==> config.mk <==
export PLATFORM = asap7
export DESIGN_NAME = addsub_serial_ctrl
export DESIGN_NICKNAME = d
export VERILOG_FILES = /design/src/rtl/addsub_pkg.sv /design/src/rtl/fourBitRCA.sv /design/src/rtl/addsub_serial_ctrl.sv
export SDC_FILE = /design/constraint.sdc
export NUM_CORES = 1
export LEC_CHECK = 0
export BUFFER_PORTS_ARGS = -buffer_cell BUFx2_ASAP7_75t_R
export CORE_UTILIZATION = 40
export CORNER = TC
export DETAILED_ROUTE_END_ITERATION = 8
export GPL_TIMING_DRIVEN = 0
export MAX_ROUTING_LAYER = M5
export PLACE_DENSITY = 0.64
export SLEW_MARGIN = 20
export SYNTH_ARGS = -nofsm -noshare
export SYNTH_HDL_FRONTEND = slang
export SYNTH_SLANG_ARGS = --single-unit
==> constraint.sdc <==
# times in ps, capacitances in fF
create_clock -name clk -period 480 [get_ports clk]
set_input_delay 48 -clock clk [delete_from_list [all_inputs] [get_ports clk]]
set_output_delay 48 -clock clk [all_outputs]
set_load 10 [all_outputs]
==> src/rtl/addsub_pkg.sv <==
// Shared types and constants for the nibble-serial add/subtract sequencer.
package addsub_pkg;

  localparam int NIBBLE_W = 4;

  typedef enum logic [1:0] {
    IDLE = 2'd0,
    RUN  = 2'd1,
    DONE = 2'd2
  } state_t;

  localparam logic OP_ADD = 1'b0;
  localparam logic OP_SUB = 1'b1;

endpackage

==> src/rtl/fourBitRCA.sv <==
// Purely combinational 4-bit ripple-carry adder slice.
module fourBitRCA (
  input  logic [3:0] A,
  input  logic [3:0] B,
  input  logic       Cin,
  output logic [3:0] Sum,
  output logic       Cout
);

  assign {Cout, Sum} = {1'b0, A} + {1'b0, B} + {4'b0000, Cin};

endmodule

==> src/rtl/addsub_serial_ctrl.sv <==
// Nibble-serial W-bit add/subtract around one fourBitRCA slice, valid/ready on both sides.
// Optional macro ADDSUB_OVF_EN enables the registered signed-overflow flag (Ovf tied to 0 otherwise).
module addsub_serial_ctrl
  import addsub_pkg::*;
#(
  parameter int WORDS = 4
) (
  input  logic                      clk,
  input  logic                      rst,
  input  logic                      InValid,
  output logic                      InReady,
  input  logic                      Op,
  input  logic [NIBBLE_W*WORDS-1:0] A,
  input  logic [NIBBLE_W*WORDS-1:0] B,
  output logic                      OutValid,
  input  logic                      OutReady,
  output logic [NIBBLE_W*WORDS-1:0] Result,
  output logic                      Cout,
  output logic                      Ovf
);

  localparam int W     = NIBBLE_W * WORDS;
  localparam int IDX_W = (WORDS > 1) ? $clog2(WORDS) : 1;
  localparam logic [IDX_W-1:0] IDX_LAST = IDX_W'(WORDS - 1);

  state_t           state;
  state_t           next_state;
  logic [IDX_W-1:0] idx;
  logic [W-1:0]     a_reg;
  logic [W-1:0]     b_reg;
  logic             carry;
  logic [W-1:0]     result_reg;
  logic             cout_reg;
  logic             last;
  logic [3:0]       slice_a;
  logic [3:0]       slice_b;
  logic [3:0]       slice_sum;
  logic             slice_cout;

  assign last    = (idx == IDX_LAST);
  assign slice_a = a_reg[NIBBLE_W*idx +: NIBBLE_W];
  assign slice_b = b_reg[NIBBLE_W*idx +: NIBBLE_W];

  fourBitRCA u_slice (
    .A    (slice_a),
    .B    (slice_b),
    .Cin  (carry),
    .Sum  (slice_sum),
    .Cout (slice_cout)
  );

  // State register.
  always_ff @(posedge clk or posedge rst) begin
    if (rst) begin
      state <= IDLE;
    end else begin
      state <= next_state;
    end
  end

  // Next-state decode; no accept is possible outside IDLE.
  always_comb begin
    next_state = state;
    case (state)
      IDLE:    if (InValid) next_state = RUN;    else next_state = IDLE;
      RUN:     if (last)    next_state = DONE;   else next_state = RUN;
      DONE:    if (OutReady) next_state = IDLE;  else next_state = DONE;
      default: next_state = IDLE;
    endcase
  end

  // Operand capture and one-nibble-per-cycle datapath.
  always_ff @(posedge clk or posedge rst) begin
    if (rst) begin
      idx        <= '0;
      a_reg      <= '0;
      b_reg      <= '0;
      carry      <= 1'b0;
      result_reg <= '0;
      cout_reg   <= 1'b0;
    end else begin
      case (state)
        IDLE: begin
          if (InValid) begin
            a_reg <= A;
            b_reg <= (Op == OP_SUB) ? ~B : B;
            carry <= Op;
            idx   <= '0;
          end
        end
        RUN: begin
          result_reg[NIBBLE_W*idx +: NIBBLE_W] <= slice_sum;
          carry <= slice_cout;
          if (last) begin
            cout_reg <= slice_cout;
            idx      <= '0;
          end else begin
            idx <= idx + 1'b1;
          end
        end
        default: begin
        end
      endcase
    end
  end

`ifdef ADDSUB_OVF_EN
  logic ovf_reg;

  // Signed overflow: like-signed operands producing a result of the other sign.
  always_ff @(posedge clk or posedge rst) begin
    if (rst) begin
      ovf_reg <= 1'b0;
    end else if (state == RUN && last) begin
      ovf_reg <= (a_reg[W-1] == b_reg[W-1]) && (slice_sum[3] != a_reg[W-1]);
    end
  end

  assign Ovf = ovf_reg;
`else
  assign Ovf = 1'b0;
`endif

  assign InReady  = (state == IDLE);
  assign OutValid = (state == DONE);
  assign Result   = result_reg;
  assign Cout     = cout_reg;

endmodule

==> flow_metrics.py, run 1 <==
metrics = {
    "timing": {
        "rsz0062_at_grt": "no",
        "slew_headroom_pct": 65.7,
        "hold_viol": 0,
        "period_needed_ps": 456,
        "fin_worst_skew_ps": 6.88,
        "setup_ws_ps": 23.8,
        "hold_slack_ps": 14.0,
        "period_share_pct": 95.0,
        "finalSetupViolations": 0,
        "max_freq_mhz": 2190,
        "setup_tns_ps": 0,
        "slew_violations": 0,
        "worst_pin_slew_ps": 110,
    },
    "placed_design": {
        "io_buffers": 53,
        "dp_slack_ps": 26.2,
        "gp_congestion": 0.591,
        "dp_hpwl_um": 646,
    },
    "floorplan": {
        "die_w_um": 12.6,
        "rows": 38,
        "die_area_sq_um": 158,
        "core_area_sq_um": 108,
        "fp.dieH_um": 12.6,
        "start_util_pct": 41.5,
        "io_pins": 57,
    },
    "hold_path": {
        "holdCritPathClass": "primary input to async pin",
    },
    "status": {
        "outcome": "finished, final reports clean",
    },
    "power_and_ir_drop": {
        "ir_worst_vdd_v": 0.00717,
        "power.density_mw_per_mm2": 17300,
        "leakagePower_nw": 36.4,
    },
    "final_layout": {
        "antenna_cells": 0,
        "area_delta_synth_final_pct": 25.2,
        "nFillCells": 569,
        "drive_gt1_share_pct": 44.8,
        "nets": 482,
        "multi_input_area_sq_um": 20.6,
        "seqCellArea_sq_um": 20.5,
    },
    "clock_tree": {
        "clock-sinks": 54,
        "cts.clk_slew.worst_paths_ps": 51,
        "cts_setup_buffers": 0,
        "cts_root_buffer": "BUFx2",
        "clk_latency_ps": 62,
        "h-tree-depth": 2,
        "cts_made_buffers": 5,
        "clk_path_buf_depth": 2,
        "cts_tree": "done",
    },
    "setup_path": {
        "end_kind": "register",
        "crit_type": "register to register",
        "path_depth": 11,
        "cp_max_fo": 10,
        "crit_buf_inv": 4,
        "worstPathRequired_ps": 541,
        "ff2ff_path_depth": 11,
        "crit_slowest_cell": "FAx1",
        "start_kind": "register",
        "cp_top_family": "adder cells",
        "path_cells": "BUFx12f, BUFx6f, BUFx2, AND2x2, AO21x1, OA21x2, FAx1, INVx1, FAx1, AND2x2, AO21x1",
        "slowest_delay_ps": 91,
        "ff2ff_setup_slack_ps": 24,
        "crit_arrival_ps": 518,
    },
    "logic_synthesis": {
        "synth_top_area_share_pct": 45.7,
        "seq_area_frac_synth_pct": 45.7,
        "syn_area_sq_um": 44.8,
        "synthCells": 309,
        "synth-seq-cells": 54,
        "synth.most_common_cell": "DFFASRHQNx1",
        "yosys-top-cells-area": "DFFASRHQNx1, OA21x2, NAND2x1",
        "synthFlopType": "DFFASRHQNx1",
        "yosys_warnings": 1,
        "ys_types": 30,
        "yosysTopAreaCell": "DFFASRHQNx1",
        "synth-async-reset-ratio_pct": 100,
        "avgSynthCellArea_sq_um": 0.145,
        "ys_top_cells_by_count": "DFFASRHQNx1, INVx1, NAND2x1",
    },
    "global_route": {
        "grt_max_degree": 27,
        "grt-ovfl-total": 0,
        "grt_use_total_pct": 8.51,
        "grt_pass1_vias": 2874,
        "grt_pass1_wl_um": 1370,
    },
    "routing": {
        "vias_per_cell": 5.79,
        "drc_errors": 0,
        "wl_per_cell_um": 1.62,
        "first_iter_violations": 40,
        "antenna_left": 0,
        "via_count": 3013,
        "first_pass_iters": 4,
        "wl_um": 842,
    },
    "flow_run": {
        "maxCapViolations": 0,
    },
}
## metal layers
| layer | wire length (um) | vias to the layer above | track usage [%] |
|---|---|---|---|
| M7 | 0 | - | - |
| M6 | 0 | 0 | - |
| M5 | 30 | 0 | 2.09 |
| M4 | 48 | 31 | 1.85 |
| M3 | 389 | 120 | 11.9 |
| M2 | 373 | 1661 | 16.4 |
| M1 | - | 1201 | - |
## path summary, 6_finish.rpt
| path | from | to |
|---|---|---|
| worst min register to register | state[0]$_DFF_PP0_ | idx[1]$_DFFE_PP0P_ |
| max in group asynchronous | rst | a_reg[8]$_DFFE_PP0P_ |
| worst max-delay path | idx[1]$_DFFE_PP0P_ | Result[1]$_DFFE_PP0P_ |
| min in group clk | A[0] | a_reg[0]$_DFFE_PP0P_ |
| worst max register to register | idx[1]$_DFFE_PP0P_ | Result[1]$_DFFE_PP0P_ |
| worst min-delay path | rst | a_reg[14]$_DFFE_PP0P_ |
## per-stage QoR
stage                     total power, W  area, sq um  std cells  utilization (%)
after floorplan                 0.000830         47.1        362                -
after global placement          0.000912         53.2        491             49.2
after detailed placement        0.000918         53.9        493             49.9
after CTS                       0.000979         56.1        520             51.9
after global routing             0.00101         56.1        520             51.9
final                           0.000971         56.1        520             51.9
## report_power, final
part           leakage, nW  switching [W]  internal, W
clock                0.688      0.0000461    0.0000148
sequential            10.0      0.0000451     0.000235
combinational         25.7       0.000343     0.000288
## tightest hold or removal path, stage by stage
cell	delay, ps
BUFx2	15
BUFx2	17
BUFx2	18
INVx2	16
## kinds of logic (layout without fill, tap and decap cells)
group                    after synthesis  after routing  share of synthesized area [%]
adder cells (fa/ha/maj)                3              3                           1.20
XOR/XNOR                              19             19                           6.80
AND/OR/NAND/NOR                       79             79                           16.2
AO/OA/AOI/OAI                         90             90                           21.7
buffers and inverters                 62            144                           8.23
flip-flops                            54             54                           45.7
other                                  2             55                          0.195
## cell usage in the layout (no fill, tap or decap), types with 4 or more instances in the layout
master       netlist  routed
BUFx2             15      92
DFFASRHQNx1       54      54
TIEHIx1            1      54
NAND2x1           44      44
INVx1             44      43
OA21x2            43      43
AO21x1            24      24
XOR2x2            16      16
OA211x2           14      14
AND2x2            12      12
OR3x1              8       8
NOR2x1             7       7
OA31x2             4       4
## final cells by class
class                           instances  area share [%]
Clock buffer                            5           0.650
Multi-Input combinational cell        191            36.6
Tap cell                               76            3.95
Inverter                               44            3.46
Buffer                                 18            3.14
Timing Repair Buffer                   74            10.5
Sequential cell                        54            36.5
Tie cell                               55            4.29
Clock inverter                          3           0.884
## what timing repair did
action,4_1_cts,5_1_grt
endpoints found under the hold margin,20,0
gates resized for setup,0,0
hold buffers,19,0
No activity file was read; power rests on OpenSTA's default activity.
==> run 2: changes to the inputs <==
--- a/config.mk
+++ b/config.mk
@@ -6,12 +6,12 @@
 export NUM_CORES = 1
 export LEC_CHECK = 0
 export BUFFER_PORTS_ARGS = -buffer_cell BUFx2_ASAP7_75t_R
-export CORE_UTILIZATION = 40
+export CORE_UTILIZATION = 30
 export CORNER = TC
 export DETAILED_ROUTE_END_ITERATION = 8
 export GPL_TIMING_DRIVEN = 0
 export MAX_ROUTING_LAYER = M5
-export PLACE_DENSITY = 0.64
+export PLACE_DENSITY = 0.53
 export SLEW_MARGIN = 20
 export SYNTH_ARGS = -nofsm -noshare
 export SYNTH_HDL_FRONTEND = slang
==> run 2 against run 1 <==
Compared with the run above: worst setup slack better by 32 ps; clock skew decreased by 2.4 ps; final area fell by 1.2%; critical endpoint unchanged; highest routed layer unchanged.
==> flow_metrics.py, run 2 (same netlist as run 1, synthesis figures left out) <==
metrics = {
    "status": {
        "outcome": "finished, final reports clean",
    },
    "clock_tree": {
        "cts_resized": 0,
        "cts_made_buffers": 5,
        "clk_path_buf_depth": 2,
        "cts.clk_slew.worst_paths_ps": 31,
        "cts_tree": "done",
        "h-tree-depth": 2,
        "cts_root_buffer": "BUFx4",
        "clk_latency_ps": 60,
        "clock-sinks": 54,
    },
    "setup_path": {
        "worstPathRequired_ps": 539,
        "cp_max_fo": 10,
        "start_kind": "register",
        "crit_arrival_ps": 483,
        "end_kind": "register",
        "crit_type": "register to register",
    },
    "routing": {
        "antenna_left": 0,
        "wl_m2_um": 376,
        "first_iter_violations": 108,
        "vias_per_cell": 5.68,
        "routed-wl-m3_um": 399,
        "first_pass_iters": 4,
        "wl_um": 868,
        "via_count": 2930,
        "wl_m4_um": 58,
        "drc_errors": 0,
        "wl_per_cell_um": 1.68,
    },
    "power_and_ir_drop": {
        "leakagePower_nw": 35.9,
        "finalPower_w": 0.00102,
        "power.density_mw_per_mm2": 18400,
        "ir_worst_vdd_v": 0.00386,
    },
    "final_layout": {
        "drive_gt1_share_pct": 42.8,
        "area_delta_synth_final_pct": 23.7,
        "antenna_cells": 0,
        "final_common_cell": "BUFx2",
        "nFillCells": 749,
        "fin_area_sq_um": 55.4,
        "instances_no_fill": 516,
        "nets": 466,
        "final_cell_mix": "BUFx2, DFFASRHQNx1, TIEHIx1, NAND2x1",
    },
    "timing": {
        "slew_headroom_pct": 63.7,
        "fin_worst_skew_ps": 4.52,
        "period_share_pct": 88.4,
        "rsz0062_at_grt": "no",
        "finalSetupViolations": 0,
        "setup_tns_ps": 0,
        "max_freq_mhz": 2360,
        "period_needed_ps": 424,
        "hold_viol": 0,
        "worst_pin_slew_ps": 116,
        "slew_violations": 0,
        "setup_ws_ps": 55.9,
    },
    "placed_design": {
        "io_buffers": 53,
        "dp_hpwl_um": 679,
        "dp_cells": 505,
        "dp_slack_ps": 18.1,
        "gp_congestion": 0.591,
        "placedInstanceArea_sq_um": 54.1,
    },
    "flow_run": {
        "maxCapViolations": 0,
    },
    "global_route": {
        "grt_use_total_pct": 7.23,
        "grt-ovfl-total": 0,
        "grt_pass1_vias": 2799,
        "grt_pass1_wl_um": 1400,
        "grt_max_degree": 25,
    },
    "floorplan": {
        "start_util_pct": 31.0,
        "die_area_sq_um": 202,
        "die_w_um": 14.2,
        "io_pins": 57,
        "rows": 44,
        "core_area_sq_um": 144,
        "fp.dieH_um": 14.2,
    },
    "hold_path": {
        "holdCritPathClass": "primary input to register",
    },
}
==> run 2: area by class of cell <==
cell class              count  area [sq um]  share of cell area, %
plain buffers              18          1.76                   3.18
clock buffers               7         0.889                   1.61
clock inverters             1        0.0875                  0.158
inverters                  44          1.94                   3.50
multi-input cells         191          20.6                   37.1
flip-flops and latches     54          20.5                   36.9
well taps                  88          2.57                   4.63
tie cells                  55          2.41                   4.34
repair buffers             58          4.72                   8.53
==> run 2: layer usage <==
metal / global-route usage, % / part of all wire [%] / vias to the layer above
M1: - / - / 1169
M2: 13.8 / 43 / 1608
M3: 10.2 / 46 / 127
M4: 1.60 / 6.7 / 26
M5: 1.63 / 3.9 / 0
M6: - / 0 / 0
M7: - / 0 / -
==> run 2: path summary, 6_finish.rpt <==
path | start | endpoint | slack [ps] | depth (start not counted)
min reg2reg | state[0]$_DFF_PP0_ | idx[1]$_DFFE_PP0P_ | 66 | 1
min | A[12] | a_reg[12]$_DFFE_PP0P_ | 5 | 2
min in group asynchronous | rst | a_reg[11]$_DFFE_PP0P_ | 14 | 3
max | idx[1]$_DFFE_PP0P_ | Result[1]$_DFFE_PP0P_ | 56 | 12
max reg2reg | idx[1]$_DFFE_PP0P_ | Result[1]$_DFFE_PP0P_ | 56 | 12
max in group asynchronous | rst | b_reg[13]$_DFFE_PP0P_ | 367 | 5
==> run 2: report_power, final <==
group,leakage (nW),switching [W],internal [W]
Clock,1.24,0.0000426,0.0000357
Sequential,10.0,0.0000447,0.000235
Combinational,24.6,0.000349,0.000310
==> run 2: through the flow <==
stage / utilization [%] / hold WS (ps)
finish: 38.4 / 5.29
global route: 38.4 / 2.72
CTS: 38.2 / 4.85
detailed placement: 37.5 / 65.9
global placement: 37.1 / 67.9
floorplan: - / 58.7
==> run 2: what timing repair did <==
item,4_1_cts,5_1_grt
hold buffers,1,0
setup buffers,0,2
setup endpoints to repair,0,1
hold endpoints to repair,14,0
==> run 2: worst max-delay path, cell delays in order, from the launching register on <==
cell	delay [ps]
DFFASRHQNx1	71
BUFx12f	28
BUFx6f	24
BUFx2	34
AND2x2	27
AO21x1	21
OA21x2	27
FAx1	36
INVx1	24
FAx1	59
BUFx3	26
AND2x2	20
AO21x1	21
==> run 3: changes to the inputs <==
--- a/config.mk
+++ b/config.mk
@@ -5,7 +5,7 @@
 export SDC_FILE = /design/constraint.sdc
 export NUM_CORES = 1
 export LEC_CHECK = 0
-export BUFFER_PORTS_ARGS = -buffer_cell BUFx2_ASAP7_75t_R
+export BUFFER_PORTS_ARGS = -buffer_cell BUFx4_ASAP7_75t_R
 export CORE_UTILIZATION = 30
 export CORNER = TC
 export DETAILED_ROUTE_END_ITERATION = 8
==> run 3 against run 2 <==
Compared with the run above: count of clock-buffer cells in the layout unchanged; global-route usage rose by 0.087 points; total power decreased by 2.2%; utilization grew 0.69 points; routed wire length up 1.4%; die area unchanged; critical endpoint unchanged; largest cell class unchanged.
==> flow_metrics.py, run 3 (same netlist as run 1, synthesis figures left out) <==
metrics = {
    "routing": {
        "first_pass_iters": 2,
        "wl_m4_um": 48,
        "first_iter_violations": 70,
        "via_count": 2920,
        "wl_m2_um": 387,
        "antenna_left": 0,
        "wl_per_cell_um": 1.72,
        "vias_per_cell": 5.69,
        "wl_um": 880,
        "routed-wl-m3_um": 412,
        "drc_errors": 0,
    },
    "floorplan": {
        "die_w_um": 14.2,
        "rows": 44,
        "die_area_sq_um": 202,
        "io_pins": 57,
        "start_util_pct": 31.0,
        "core_area_sq_um": 144,
        "fp.dieH_um": 14.2,
    },
    "power_and_ir_drop": {
        "ir_worst_vdd_v": 0.00369,
        "leakagePower_nw": 37.9,
        "power.density_mw_per_mm2": 17600,
    },
    "clock_tree": {
        "cts_made_buffers": 5,
        "cts_setup_buffers": 0,
        "postCtsHoldBufs": 0,
        "cts_root_buffer": "BUFx4",
        "clock-sinks": 54,
        "cts.clk_slew.worst_paths_ps": 31,
        "cts_tree": "done",
        "h-tree-depth": 2,
        "cts_resized": 0,
        "clk_path_buf_depth": 2,
        "clk_latency_ps": 60,
    },
    "hold_path": {
        "holdCritPathClass": "primary input to async pin",
    },
    "timing": {
        "period_share_pct": 95.4,
        "hold_slack_ps": 4.92,
        "period_needed_ps": 458,
        "max_freq_mhz": 2180,
        "slew_headroom_pct": 61.9,
        "setup_ws_ps": 22.1,
        "hold_viol": 0,
        "slew_violations": 0,
        "finalSetupViolations": 0,
        "rsz0062_at_grt": "no",
        "setup_tns_ps": 0,
        "worst_pin_slew_ps": 122,
        "fin_worst_skew_ps": 4.39,
    },
    "flow_run": {
        "maxCapViolations": 0,
    },
    "final_layout": {
        "drive_gt1_share_pct": 42.4,
        "final_common_cell": "BUFx4",
        "nFillCells": 744,
        "antenna_cells": 0,
        "fin_area_sq_um": 56.4,
        "area_delta_synth_final_pct": 25.9,
        "nets": 463,
        "utilization_pct": 39.1,
        "final_cell_mix": "BUFx4, DFFASRHQNx1, TIEHIx1, NAND2x1",
    },
    "setup_path": {
        "end_kind": "register",
        "start_kind": "register",
        "cp_max_fo": 10,
        "crit_type": "register to register",
        "crit_arrival_ps": 514,
        "crit_slowest_cell": "FAx1",
        "cp_top_family": "adder cells",
        "worstPathRequired_ps": 536,
        "slowest_delay_ps": 94,
        "crit_buf_inv": 4,
        "path_cells": "BUFx12f, BUFx6f, BUFx2, AND2x2, AO21x1, OA21x2, FAx1, INVx1, FAx1, AND2x2, AO21x1",
    },
    "global_route": {
        "grt_max_degree": 24,
        "grt_pass1_wl_um": 1410,
        "grt_pass1_vias": 2830,
        "grt-ovfl-total": 0,
        "grt_use_total_pct": 7.31,
    },
    "status": {
        "outcome": "finished, final reports clean",
    },
    "placed_design": {
        "dp_slack_ps": 18.9,
        "io_buffers": 53,
        "placedInstanceArea_sq_um": 55.7,
        "gp_congestion": 0.594,
        "dp_hpwl_um": 697,
    },
}
-- run 3: cell types whose count changed in the layout (fill, tap and decap cells not counted) --
cell    change
BUFx4      +53
BUFx2      -52
BUFx10      -1
BUFx6f      -1
INVx3       +1
BUFx8       -1
INVx4       -1
BUFx3       -1
-- run 3: report_power, final --
part	leakage (nW)	internal [W]	total [W]	switching (W)
sequential	10.0	0.000236	0.000281	0.0000452
combinational	27.1	0.000303	0.000648	0.000345
clock	0.810	0.0000240	0.0000659	0.0000419
-- run 3: cell type report --
cell class              instances  area, sq um  area share [%]
flip-flops and latches         54         20.5            36.3
clock buffers                   7        0.656            1.16
clock inverters                 1       0.0729           0.129
tie cells                      55         2.41            4.27
well taps                      88         2.57            4.55
inverters                      44         1.94            3.44
repair buffers                 55         5.96            10.6
plain buffers                  18         1.76            3.13
multi-input cells             191         20.6            36.5
-- run 3: path summary, 6_finish.rpt --
kind	startpoint	endpoint	slack, ps	cells past startpoint
min in group clk	A[9]	a_reg[9]$_DFFE_PP0P_	13	2
max in group asynchronous	rst	b_reg[12]$_DFFE_PP0P_	376	4
max	idx[1]$_DFFE_PP0P_	Result[1]$_DFFE_PP0P_	22	11
max reg2reg	idx[1]$_DFFE_PP0P_	Result[1]$_DFFE_PP0P_	22	11
min reg2reg	state[0]$_DFF_PP0_	idx[1]$_DFFE_PP0P_	64	1
min	rst	a_reg[10]$_DFFE_PP0P_	5	2
-- run 3: layer usage --
metal  vias up  global-route usage, %  share of wire, %
M1        1163                      -                 -
M2        1625                   13.6                44
M3         103                   10.5                47
M4          29                   1.60               5.5
M5           0                   1.84               3.8
M6           0                      -                 0
M7           -                      -                 0
-- run 3: metrics by stage --
step / std cells / power [W]
detailed placement: 505 / 0.000940
CTS: 513 / 0.00100
floorplan: 362 / 0.000830
global route: 513 / 0.00104
finish: 513 / 0.000995
global placement: 503 / 0.000935
